## config.mk

```make
export PLATFORM = asap7
export DESIGN_NAME = oddr_clock_divider_ddr
export DESIGN_NICKNAME = d
export VERILOG_FILES = /design/src/rtl/eth_clk_pkg.sv /design/src/rtl/oddr_clock_phase_gen.sv /design/src/rtl/oddr_clock_divider_ddr.sv
export SDC_FILE = /design/constraint.sdc
export NUM_CORES = 1
export LEC_CHECK = 0
export ABC_CLOCK_PERIOD_IN_PS = 795
export BUFFER_PORTS_ARGS = -buffer_cell BUFx2_ASAP7_75t_R
export CORE_MARGIN = 3
export CORE_UTILIZATION = 45
export CORNER = TC
export CTS_CLUSTER_DIAMETER = 5
export CTS_CLUSTER_SIZE = 28
export DETAILED_ROUTE_END_ITERATION = 6
export HOLD_SLACK_MARGIN = 5.0
export PLACE_DENSITY = 0.71
export REMOVE_ABC_BUFFERS = 1
export SLEW_MARGIN = 0
export SYNTH_ARGS = -nofsm -noshare
export SYNTH_HDL_FRONTEND = slang
export SYNTH_SLANG_ARGS = --single-unit
export TNS_END_PERCENT = 50
```

## constraint.sdc

```tcl
# times in ps, capacitances in fF
create_clock -name clk_i -period 795 [get_ports clk_i]
set_clock_uncertainty 20 [all_clocks]
set_input_delay 119.25 -clock clk_i [delete_from_list [all_inputs] [get_ports clk_i]]
set_output_delay 119.25 -clock clk_i [all_outputs]
set_load 5 [all_outputs]
```

## src/rtl/eth_clk_pkg.sv

```systemverilog
// Shared definitions for the MAC forwarded-clock path: divider FSM encoding and
// the standard half-period divisors for a 125 MHz source clock.
package eth_clk_pkg;

  typedef enum logic [1:0] {
    IDLE     = 2'd0,
    RUN      = 2'd1,
    STOPPING = 2'd2
  } clk_state_e;

  localparam logic [1:0] ST_IDLE     = IDLE;
  localparam logic [1:0] ST_RUN      = RUN;
  localparam logic [1:0] ST_STOPPING = STOPPING;

  // Half-periods (in clk_i half-cycles) for 1000 / 100 / 10 Mb/s line rates
  localparam int HALF_GIG  = 1;
  localparam int HALF_FAST = 5;
  localparam int HALF_TEN  = 50;

endpackage

```

## src/rtl/oddr_clock_phase_gen.sv

```systemverilog
// Half-slot phase arithmetic for the DDR clock generator: turns the current even
// phase and half-period H into a (rise, fall) level pair, next phase and wrap flag.
module oddr_clock_phase_gen #(
  parameter int div_width_p = 8
) (
  input  logic [div_width_p:0]   ph,
  input  logic [div_width_p-1:0] half_period,
  output logic [1:0]             slot_pair,
  output logic [div_width_p:0]   ph_next,
  output logic                   wrap
);

  localparam int AW = div_width_p + 2;

  logic [AW-1:0] ph_ext;
  logic [AW-1:0] two_h;
  logic [AW-1:0] ph_plus2;

  assign ph_ext   = {1'b0, ph};
  assign two_h    = {1'b0, half_period, 1'b0};
  assign ph_plus2 = ph_ext + AW'(2);
  assign wrap     = (ph_plus2 >= two_h);

  // ph is even and never exceeds 2H-2, so a wrap always lands exactly on zero
  assign ph_next = wrap ? '0 : ph_plus2[div_width_p:0];

  genvar gi;
  generate
    for (gi = 0; gi < 2; gi++) begin : g_slot
      logic [AW-1:0] slot_idx;
      assign slot_idx      = ph_ext + AW'(gi);
      assign slot_pair[gi] = (slot_idx < {2'b00, half_period});
    end
  endgenerate

endmodule

```

## src/rtl/oddr_clock_divider_ddr.sv

```systemverilog
// Programmable 50%-duty forwarded-clock generator emitting DDR slot pairs for an ODDR.
// Divisor changes and enable/disable take effect only at output period boundaries.
module oddr_clock_divider_ddr
  import eth_clk_pkg::*;
#(
  parameter int div_width_p = 8,
  parameter int init_div_p  = 1
) (
  input  logic                   clk_i,
  input  logic                   reset_n_i,
  input  logic                   en_i,
  input  logic                   div_v_i,
  input  logic [div_width_p-1:0] div_i,
  output logic                   div_ready_o,
  output logic [1:0]             ddr_o,
  output logic                   period_start_o,
  output logic                   running_o
);

  localparam logic [div_width_p-1:0] INIT_H =
    (init_div_p < 1) ? div_width_p'(1) : div_width_p'(init_div_p);

  logic [1:0]             state_reg, state_next;
  logic [div_width_p:0]   ph_reg, ph_next;
  logic [div_width_p-1:0] h_active_reg, h_active_next;
  logic [div_width_p-1:0] h_pend_reg, h_pend_next;
  logic                   pend_valid_reg, pend_valid_next;
  logic [1:0]             ddr_reg, ddr_next;
  logic                   start_reg, start_next;
  logic                   running_reg, running_next;

  logic [1:0]             slot_pair;
  logic [div_width_p:0]   ph_adv;
  logic                   wrap;
  logic                   accept;
  logic [div_width_p-1:0] div_clamped;

  oddr_clock_phase_gen #(
    .div_width_p (div_width_p)
  ) u_phase_gen (
    .ph          (ph_reg),
    .half_period (h_active_reg),
    .slot_pair   (slot_pair),
    .ph_next     (ph_adv),
    .wrap        (wrap)
  );

  assign accept      = div_v_i & ~pend_valid_reg;
  assign div_clamped = (div_i == '0) ? div_width_p'(1) : div_i;

  always_comb begin
    state_next      = state_reg;
    ph_next         = ph_reg;
    h_active_next   = h_active_reg;
    h_pend_next     = h_pend_reg;
    pend_valid_next = pend_valid_reg;
    ddr_next        = 2'b00;
    start_next      = 1'b0;
    running_next    = 1'b0;

    if (state_reg == ST_IDLE) begin
      ph_next = '0;
      // Output is parked, so a new divisor can go straight into use
      if (accept) begin
        h_active_next = div_clamped;
      end else if (pend_valid_reg) begin
        h_active_next   = h_pend_reg;
        pend_valid_next = 1'b0;
      end
      if (en_i) begin
        state_next = ST_RUN;
      end
    end else begin
      ddr_next     = slot_pair;
      start_next   = (ph_reg == '0);
      running_next = 1'b1;
      ph_next      = ph_adv;
      if (accept) begin
        h_pend_next     = div_clamped;
        pend_valid_next = 1'b1;
      end
      if (wrap) begin
        if (pend_valid_reg) begin
          h_active_next   = h_pend_reg;
          pend_valid_next = 1'b0;
        end
        state_next = en_i ? ST_RUN : ST_IDLE;
      end else begin
        state_next = en_i ? ST_RUN : ST_STOPPING;
      end
    end
  end

  always_ff @(posedge clk_i or negedge reset_n_i) begin
    if (!reset_n_i) begin
      state_reg      <= ST_IDLE;
      ph_reg         <= '0;
      h_active_reg   <= INIT_H;
      h_pend_reg     <= '0;
      pend_valid_reg <= 1'b0;
      ddr_reg        <= 2'b00;
      start_reg      <= 1'b0;
      running_reg    <= 1'b0;
    end else begin
      state_reg      <= state_next;
      ph_reg         <= ph_next;
      h_active_reg   <= h_active_next;
      h_pend_reg     <= h_pend_next;
      pend_valid_reg <= pend_valid_next;
      ddr_reg        <= ddr_next;
      start_reg      <= start_next;
      running_reg    <= running_next;
    end
  end

  assign ddr_o          = ddr_reg;
  assign period_start_o = start_reg;
  assign running_o      = running_reg;
  assign div_ready_o    = ~pend_valid_reg;

endmodule
```

=== Word-level counts from Yosys, hierarchy flattened ===
Cells that the tools add are included.

* Output and inout bits: 5
* Register bits after elaboration: 32
* Logic and storage cells: 43

* $lt $le $gt $ge: 3
* Muxes and demuxes: 20
* Reductions and logical operators: 5
* Bitwise gates (word level): 3
* Eq/ne operators: 2
* $add $sub $neg: 2

{| class="wikitable"
|+ Operators by type and width
! cell !! count
|-
| $mux W8 || 5
|-
| $mux W9 || 2
|-
| $add A9 B1 Y10 const B || 1
|-
| $add A9 B2 Y10 const B || 1
|-
| $ge A10 B9 Y1 || 1
|-
| $lt A10 B8 Y1 || 1
|-
| $mux W2 || 5
|-
| $logic_not A9 Y1 || 1
|-
| $lt A9 B8 Y1 || 1
|-
| $logic_not A8 Y1 || 1
|-
| $mux W1 || 8
|-
| $ne A2 B2 Y1 const B || 2
|-
| $logic_not A2 Y1 || 1
|-
| $not A1 Y1 || 2
|-
| $reduce_and A2 Y1 || 1
|-
| $reduce_bool A2 Y1 || 1
|-
| $and A1 B1 Y1 || 1
|}

=== Logic depth before layout (Yosys ltp) ===
Gate-level depths: netlist (run 1).

* Word-level depth: 6
* Depth in mapped cells: 9
* Depth with buffers taken out: 7

=== Cells and area by module ===
Synthesis (run 1) repeated with hierarchy kept, for this count alone.

* Cell total of the unflattened synthesis: 252
* Area, all modules: 33.126 sq um

{| class="wikitable"
|+ By module, submodules not included
! module !! times used !! cells each !! area an instance (sq um)
|-
| oddr_clock_divider_ddr || 1 || 125 || 19.421
|-
| oddr_clock_phase_gen || 1 || 127 || 13.705
|}

=== Worst setup path after synthesis (run 1) ===
OpenSTA, ideal clock, no wires.

* Path kind: flip-flop to flip-flop
* Start point: reg ph_reg[1]
* End point: reg ph_reg[6]
* Cell stages (with the launch flop): 9
* Period minus slack after synthesis: 383.7 ps
* Data arrival time: 345.2 ps
* Setup slack: 411.3 ps
* Library setup time: 18.5 ps
* Required time: 756.5 ps
* Buffers on the path: 1
* Path through: DFFASRHQNx1 -> OR3x1 -> XOR2x2 -> OA211x2 -> AO221x1 -> OA21x2 -> AOI211x1 -> BUFx6f -> AND2x4

* Cells in the longest elaborated chain, start to end: 4

{| class="wikitable"
|+ Ends and longest elaborated chain
! item !! RTL line !! source
|-
| from (decl) || oddr_clock_divider_ddr.sv:24 || <nowiki>logic [div_width_p:0] ph_reg, ph_next;</nowiki>
|-
| from (signal assigned) || oddr_clock_divider_ddr.sv:106 || <nowiki>ph_reg <= ph_next;</nowiki>
|-
| $add A9 B2 Y10 (*) || oddr_clock_phase_gen.sv:21 || <nowiki>assign ph_plus2 = ph_ext + AW'(2);</nowiki>
|-
| $ge A10 B9 Y1 || oddr_clock_phase_gen.sv:22 || <nowiki>assign wrap = (ph_plus2 >= two_h);</nowiki>
|-
| $mux W9 (*) || oddr_clock_phase_gen.sv:25 || <nowiki>assign ph_next = wrap ? '0 : ph_plus2[div_width_p:0];</nowiki>
|-
| $mux W9 (*) || oddr_clock_divider_ddr.sv:61 || <nowiki>if (state_reg == ST_IDLE) begin</nowiki>
|-
| via ph_next[6] || oddr_clock_divider_ddr.sv:24 ||
|}

Mark *: on every way through the listed nets, which the timed path passes. The rest lies on a longest branch.
A chain may end at the register's enable or synchronous reset.

=== Worst setup path in the final report (run 1) ===
* Start point: reg ph_reg[3]
* End point: reg state_reg[1]

* Cells in the longest elaborated chain, start to end: 4

{| class="wikitable"
|+ Ends and longest elaborated chain
! item !! RTL line !! source
|-
| $add A9 B2 Y10 || oddr_clock_phase_gen.sv:21 ||
|-
| $ge A10 B9 Y1 || oddr_clock_phase_gen.sv:22 ||
|-
| $mux W2 || oddr_clock_divider_ddr.sv:82 || <nowiki>if (wrap) begin</nowiki>
|-
| $mux W2 || oddr_clock_divider_ddr.sv:61 ||
|-
| to (signal assigned) || oddr_clock_divider_ddr.sv:105 || <nowiki>state_reg <= state_next;</nowiki>
|-
| to (decl) || oddr_clock_divider_ddr.sv:23 || <nowiki>logic [1:0] state_reg, state_next;</nowiki>
|}

Every way passes these cells.

==> summary.txt, run 1 <==
Worst setup path
  – Crit-path max FO: 18
  – Critical Setup Path Class: reg -> reg
  – Type of origin of the critical path: flop
  – Endpoint class of the critical path: flop
  – Data required, critical path: 807 ps
  – CP arrival: 479 ps

Yosys
  – Post-synth top cells: DFFASRHQNx1, INVx1, OA21x2, AO21x1
  – Register area share after synthesis: 0.438
  – Compound-Gate Fraction of Synth Area: 0.284
  – Yosys top cell by area: DFFASRHQNx1
  – Largest family of logic cells by synthesized area: compound AO/OA/AOI/OAI gates
  – Yosys top cell area share: 0.438
  – Yosys reg bits: 31
  – Synth Area per Inst: 0.145 µm²
  – Warnings, synthesis: 1
  – Area contributors post-synth: DFFASRHQNx1, OA21x2, INVx1
  – Mapped Area: 26.9 µm²
  – Simple-Gate Fraction of Synth Area: 0.160
  – Adder-cell share of the synthesized area: 0
  – Async set-reset flop share out of synthesis: 1.00
  – Post-synth top flop: DFFASRHQNx1
  – XOR/XNOR Fraction of Synth Area: 0.0244
  – Cells after synthesis: 185
  – Count leader, synth: DFFASRHQNx1
  – Distinct cells, synth: 31

Power and ir drop
  – Worst vdd ir: 1.49 mV
  – P_leak: ~0.019 µW
  – Pwr Density: 7470 mW/mm²

Floorplan
  – Core box area: roughly 56 µm²
  – Die span in x: 13.7 µm
  – Rows: 27
  – DIE AREA: between 150 and 200 µm²
  – Die Height: 13.7 µm
  – Boundary Pins: 17
  – Initial Utilization: 0.480

Layout
  – NumNets Final: 238
  – Final core area utilization: 0.546
  – Share of cells above drive strength 1: 0.291
  – # diodes: 0
  – Syn-to-layout area delta: 13.7%
  – Design area: around 31 µm²

Clock tree
  – CTS tree: done
  – Worst skew pair latency: 51 ps
  – Resized Gates After CTS: 0
  – Root Driver: BUFx2
  – H-tree levels: 2
  – Clk slew on worst S/H paths: around 30 ps
  – TritonCTS Sinks: 31
  – Max clock buf depth: 2
  – Hold buffers post-CTS: 0
  – TritonCTS buffer count: 5
  – Postcts setup bufs: 0

Detailed routing
  – WL final: 470 µm
  – DR DRC count: 0
  – DR pass1 iterations: 3
  – Via count: 1780
  – Routed len/inst: approximately 1.7 µm
  – M3 Routed Length: 214 µm
  – Vias/cell: approximately 6.3
  – Post-route ant nets: 0
  – M4 wire length: 62 µm
  – Routed M2 length: 179 µm
  – DRT iter0 DRCs: 87

GRT
  – Largest net degree at the start of global routing: 32
  – Vias in the first global route: 1612
  – Total Routing Usage GR: 0.0306
  – First-pass GRT wire length: 762 µm
  – Total gr overflow: 0

STA
  – RSZ-0062 raised after global routing: false
  – Worst-Margin Slew: 242 ps
  – Final WS setup: 328 ps
  – Fin Setup TNS: 0 ps
  – Maximum clock rate: 2140 MHz
  – Fin crit share: 0.588
  – Hold Violations, Final: 0
  – Post-route minimum period: 467 ps
  – # setup viols final: 0
  – Slew HR: 0.244
  – Slew Limit Fails: 0

Outcome
  – Status: complete, no violations

Placement
  – Port buffer count: 16
  – Placer Congestion: 0.525
  – DPL Wire Length: 352 µm
  – Placement Setup Slack: around 320 ps
  – Area after DPL: between 20 and 30 µm²

Min path
  – HP Class: reg -> reg

Job
  – Max-cap violations: 0
## critical path, cell delays in order (launching register included)
cell and delay, ps:
DFFASRHQNx1 90, OR5x2 76, OR3x1 41, AO32x1 32
AO21x1 26, AOI211x1 110, AND2x2 48
## per-stage QoR
step                instances  total power (µW)  hold slack (ps)
finish                    281               228             30.5
global route              281               238             33.7
CTS                       281               229             31.6
detailed placement        273               199             37.7
global placement          273               198             37.5
floorplan                 203               182             32.9
## cells in the final DEF, fill, tap and decap left out
cell,instances
AND5x1,1
XOR2x2,3
AO32x1,2
OAI21x1,1
AND4x1,2
OAI22x1,9
OR5x2,1
BUFx8,2
AOI22x1,8
OA211x2,5
OA31x2,3
OR4x1,2
TIEHIx1,31
NAND2x1,7
AOI211x1,1
BUFx2,22
AO221x1,3
OR4x2,1
XNOR2x1,1
OR3x1,3
AND3x1,8
OA22x2,2
OR2x2,1
OA21x2,14
INVx1,30
NOR2x1,9
AND2x2,9
AO222x2,1
AND2x4,2
DFFASRHQNx1,31
AO21x1,12
## cells by family after synthesis
logic type             count (synthesis)
AO/OA/AOI/OAI                         61
AND/OR/NAND/NOR                       46
buffers and inverters                 42
flip-flops                            31
XOR/XNOR                               4
other                                  1
## final cells by class
class / count / area [µm²]
timing repair buffer: 16 / 1.17
sequential: 31 / 11.8
inverter: 30 / 1.31
tie: 31 / 1.36
fill: 304 / 25.4
tap: 54 / 1.57
clock buffer: 8 / 0.787
multi-input combinational: 111 / 12.6
## layer usage
layer,global-route usage,vias up,part of all wire
M1,-,689,-
M7,0,-,0
M2,0.0669,996,0.38
M3,0.0536,85,0.46
M5,0.0100,0,0.028
M6,0,0,0
M4,0.0194,10,0.13
## path summary, 6_finish.rpt
| path | start | end | slack (ps) | cells past startpoint |
|---|---|---|---|---|
| max reg2reg | ph_reg[3] | state_reg[1] | 328 | 6 |
| min in group asynchronous | reset_n_i | running_o | 63 | 1 |
| min | state_reg[1] | running_o | 30 | 1 |
| max | ph_reg[3] | state_reg[1] | 328 | 6 |
| max in group asynchronous | reset_n_i | h_active_reg[0] | 617 | 1 |
| min reg2reg | state_reg[1] | running_o | 30 | 1 |
## power by group
group	switching, µW	leakage (µW)	internal, µW
combinational	56.1	0.0132	55.1
sequential	20.6	0.00514	65.3
clock	15.1	0.000887	16.0
(Power assumes the default switching activity.)
==> run 2: changes to the inputs <==
--- a/config.mk
+++ b/config.mk
@@ -5,7 +5,8 @@
 export SDC_FILE = /design/constraint.sdc
 export NUM_CORES = 1
 export LEC_CHECK = 0
-export ABC_CLOCK_PERIOD_IN_PS = 795
+export ABC_AREA = 1
+export ABC_CLOCK_PERIOD_IN_PS = 460
 export BUFFER_PORTS_ARGS = -buffer_cell BUFx2_ASAP7_75t_R
 export CORE_MARGIN = 3
 export CORE_UTILIZATION = 45
@@ -14,7 +15,7 @@
 export CTS_CLUSTER_SIZE = 28
 export DETAILED_ROUTE_END_ITERATION = 6
 export HOLD_SLACK_MARGIN = 5.0
-export PLACE_DENSITY = 0.71
+export PLACE_DENSITY = 0.7
 export REMOVE_ABC_BUFFERS = 1
 export SLEW_MARGIN = 0
 export SYNTH_ARGS = -nofsm -noshare
==> constraint.sdc (replaced) <==
# times in ps, capacitances in fF
create_clock -name clk_i -period 460 [get_ports clk_i]
set_clock_uncertainty 20 [all_clocks]
set_input_delay 69 -clock clk_i [delete_from_list [all_inputs] [get_ports clk_i]]
set_output_delay 69 -clock clk_i [all_outputs]
set_load 5 [all_outputs]
==> run 2 against run 1 <==
Against the previous run: routed wire length up 8.7%; sequential share of layout area shrank 5.9 points; core utilization decreased by 1.4 points; register-to-register slack worse by 290 ps; fmax grew 10%; global-route usage is 0.090 points higher; clock power grew 74%; worst setup slack worse by 290 ps; highest routed layer unchanged.
==> summary.txt, run 2 <==
Outcome
  – Status: complete, no violations

GRT
  – Vias in the first global route: about 1900
  – Total gr overflow: 0
  – Largest net degree at the start of global routing: 32
  – First-pass GRT wire length: 865 µm
  – Total Routing Usage GR: 0.0315

Floorplan
  – Boundary Pins: 17
  – Initial Utilization: 0.468
  – Die Height: approximately 14 µm
  – Die span in x: 14.4 µm
  – DIE AREA: 207 µm²
  – Core box area: between 60 and 70 µm²
  – Rows: 30

STA
  – Maximum clock rate: 2360 MHz
  – Slew HR: 0.543
  – RSZ-0062 raised after global routing: false
  – Fin Setup TNS: 0 ps
  – Fin crit share: 0.923
  – # setup viols final: 0
  – Hold Violations, Final: 0
  – Post-route minimum period: between 400 and 500 ps
  – Worst-Margin Slew: 146 ps
  – Slew Limit Fails: 0

Power and ir drop
  – P_leak: around 0.023 µW
  – Tot Pwr: 447 µW
  – Sw frac: 0.472
  – Comb power frac: 0.570
  – Worst vdd ir: 2.89 mV
  – Clock power frac: 0.121
  – Pwr Density: 12400 mW/mm²
  – NetSw: 211 µW
  – Total internal power: 236 µW
  – Sequential share of power: 0.309

Worst setup path
  – CP Depth: 11
  – Worst path bufs/invs: 3
  – Type of origin of the critical path: flop
  – CP arrival: 438 ps
  – Reg2reg path depth: 11
  – Crit-path leading delay family: simple AND/OR/NAND/NOR gates
  – Endpoint class of the critical path: flop
  – Data required, critical path: 474 ps
  – Slowest CP cell: DFFASRHQNx1
  – Crit path top cell by count: AOI21x1
  – CP peak stage delay: 90 ps
  – Critical Setup Path Class: reg -> reg
  – Worst path cell trace: NOR2x2 -> NAND2x2 -> NOR2x2 -> INVx4 -> NAND2x2 -> AOI21x1 -> INVx1 -> AOI21x1 -> INVx2 -> AOI21x1 -> AND3x2
  – Crit-path max FO: 13

Clock tree
  – Root Driver: BUFx2
  – TritonCTS buffer count: 5
  – Worst skew pair latency: roughly 50 ps
  – Max clock buf depth: 2
  – H-tree levels: 2
  – TritonCTS Sinks: 31
  – Clk slew on worst S/H paths: around 30 ps
  – Resized Gates After CTS: 0
  – CTS tree: done

Job
  – Max-cap violations: 0

Layout
  – NumNets Final: 291
  – # diodes: 0
  – Most frequent cells in the layout: INVx1, DFFASRHQNx1, TIEHIx1
  – Syn-to-layout area delta: 13.5%
  – Design area: 36.1 µm²
  – Most common cell after layout, fill and taps aside: INVx1
  – Share of cells above drive strength 1: 0.225

Detailed routing
  – Post-route ant nets: 0
  – DR pass1 iterations: 4
  – Routed len/inst: 1.50 µm
  – Vias/cell: 5.76
  – WL final: a little over 500 µm
  – DR DRC count: 0
  – Via count: 1958
  – DRT iter0 DRCs: 17

Yosys
  – Distinct cells, synth: 33
  – Yosys reg bits: 31
  – Async set-reset flop share out of synthesis: 1.00
  – Yosys top cell area share: 0.370
  – Area contributors post-synth: DFFASRHQNx1, NOR2x1, OAI21x1
  – Mapped Area: roughly 32 µm²
  – Post-synth top flop: DFFASRHQNx1
  – Synth Area per Inst: 0.136 µm²
  – Post-synth top cells: INVx1, DFFASRHQNx1, NOR2x1, NAND2x1, OAI21x1
  – Register area share after synthesis: 0.370
  – Warnings, synthesis: 1
  – Yosys top cell by area: DFFASRHQNx1
  – Cells after synthesis: ~230
  – Count leader, synth: INVx1

Min path
  – HP Class: in -> async

Placement
  – DPL Wire Length: approximately 420 µm
  – Port buffer count: 16
  – Area after DPL: 35.2 µm²
  – Placer Congestion: 0.574
## run 2: changes by cell type in the layout (fill, tap and decap cells not counted), moves of 10 or more
cell / previous run / this run
AOI21x1: 0 / 14
NOR2x1: 9 / 26
OA21x2: 14 / 4
NAND3x1: 0 / 12
OAI21x1: 1 / 18
NAND2x1: 7 / 18
## run 2: metal layers
| layer | part of all wire | GRT usage | vias to the layer above | routed length [µm] |
|---|---|---|---|---|
| M7 | 0 | 0 | - | 0 |
| M6 | 0 | 0 | 0 | 0 |
| M5 | 0.020 | 0.00953 | 0 | 10 |
| M4 | 0.10 | 0.0203 | 11 | 53 |
| M3 | 0.46 | 0.0579 | 66 | 236 |
| M2 | 0.41 | 0.0663 | 1068 | 211 |
| M1 | - | - | 813 | - |
## run 2: final timing paths
| path | start | endpoint | slack [ps] |
|---|---|---|---|
| setup / recovery | ph_reg[1] | ph_reg[3] | 36 |
| hold / removal | reset_n_i | ddr_o[0] | 13 |
| setup reg to reg | ph_reg[1] | ph_reg[3] | 36 |
| hold reg to reg | h_pend_reg[7] | h_pend_reg[7] | 56 |
| max in group asynchronous | reset_n_i | h_active_reg[0] | 332 |
| min in group clk_i | en_i | state_reg[0] | 15 |
## run 2: timing repair
action | 4_1_cts | 5_1_grt
hold buffers | 1 | 0
endpoints found under the hold margin | 1 | 0
setup buffers | 0 | 0
endpoints found under the setup margin | 0 | 0
## run 2: power groups by stage
stage / Sequential, µW / Clock, µW / Combinational, µW
2_1_floorplan: 140 / 0 / 221
3_3_place_gp: 140 / 0 / 257
3_5_place_dp: 141 / 0 / 257
4_1_cts: 138 / 55.4 / 258
5_1_grt: 140 / 57.9 / 270
6_report: 138 / 54.0 / 255
## run 2: cell families after synthesis
kind of cell | Yosys count | share of synthesized area
flip-flops | 31 | 0.370
AO/OA/AOI/OAI | 61 | 0.220
AND/OR/NAND/NOR | 88 | 0.307
XOR/XNOR | 3 | 0.0152
buffers and inverters | 49 | 0.0868
other | 1 | 0.00138
## run 2: layout make-up
class,instances,area (µm²)
sequential,31,11.8
timing repair buffer,19,1.41
multi-input combinational,152,17.2
clock buffer,8,0.787
tap,60,1.75
inverter,39,1.79
fill,359,31.7
tie,31,1.36
## run 2: per-stage QoR
step / worst slack [ps] / hold WS [ps] / instances / utilization
floorplan: 60.6 / 22.3 / 253 / -
global placement: 48.5 / 56.5 / 331 / 0.519
detailed placement: 40.0 / 56.5 / 331 / 0.519
CTS: 36.7 / 13.3 / 340 / 0.532
global route: 17.9 / 11.8 / 340 / 0.532
finish: 35.6 / 12.7 / 340 / 0.532
## run 2: worst register-to-register path, delay by kind of cell (launching register included)
family	cells	stage delay (ps)
buffers and inverters	3	39
and+or+nand+nor	5	167
AOI/OAI and AO/OA	3	92
DFF	1	90
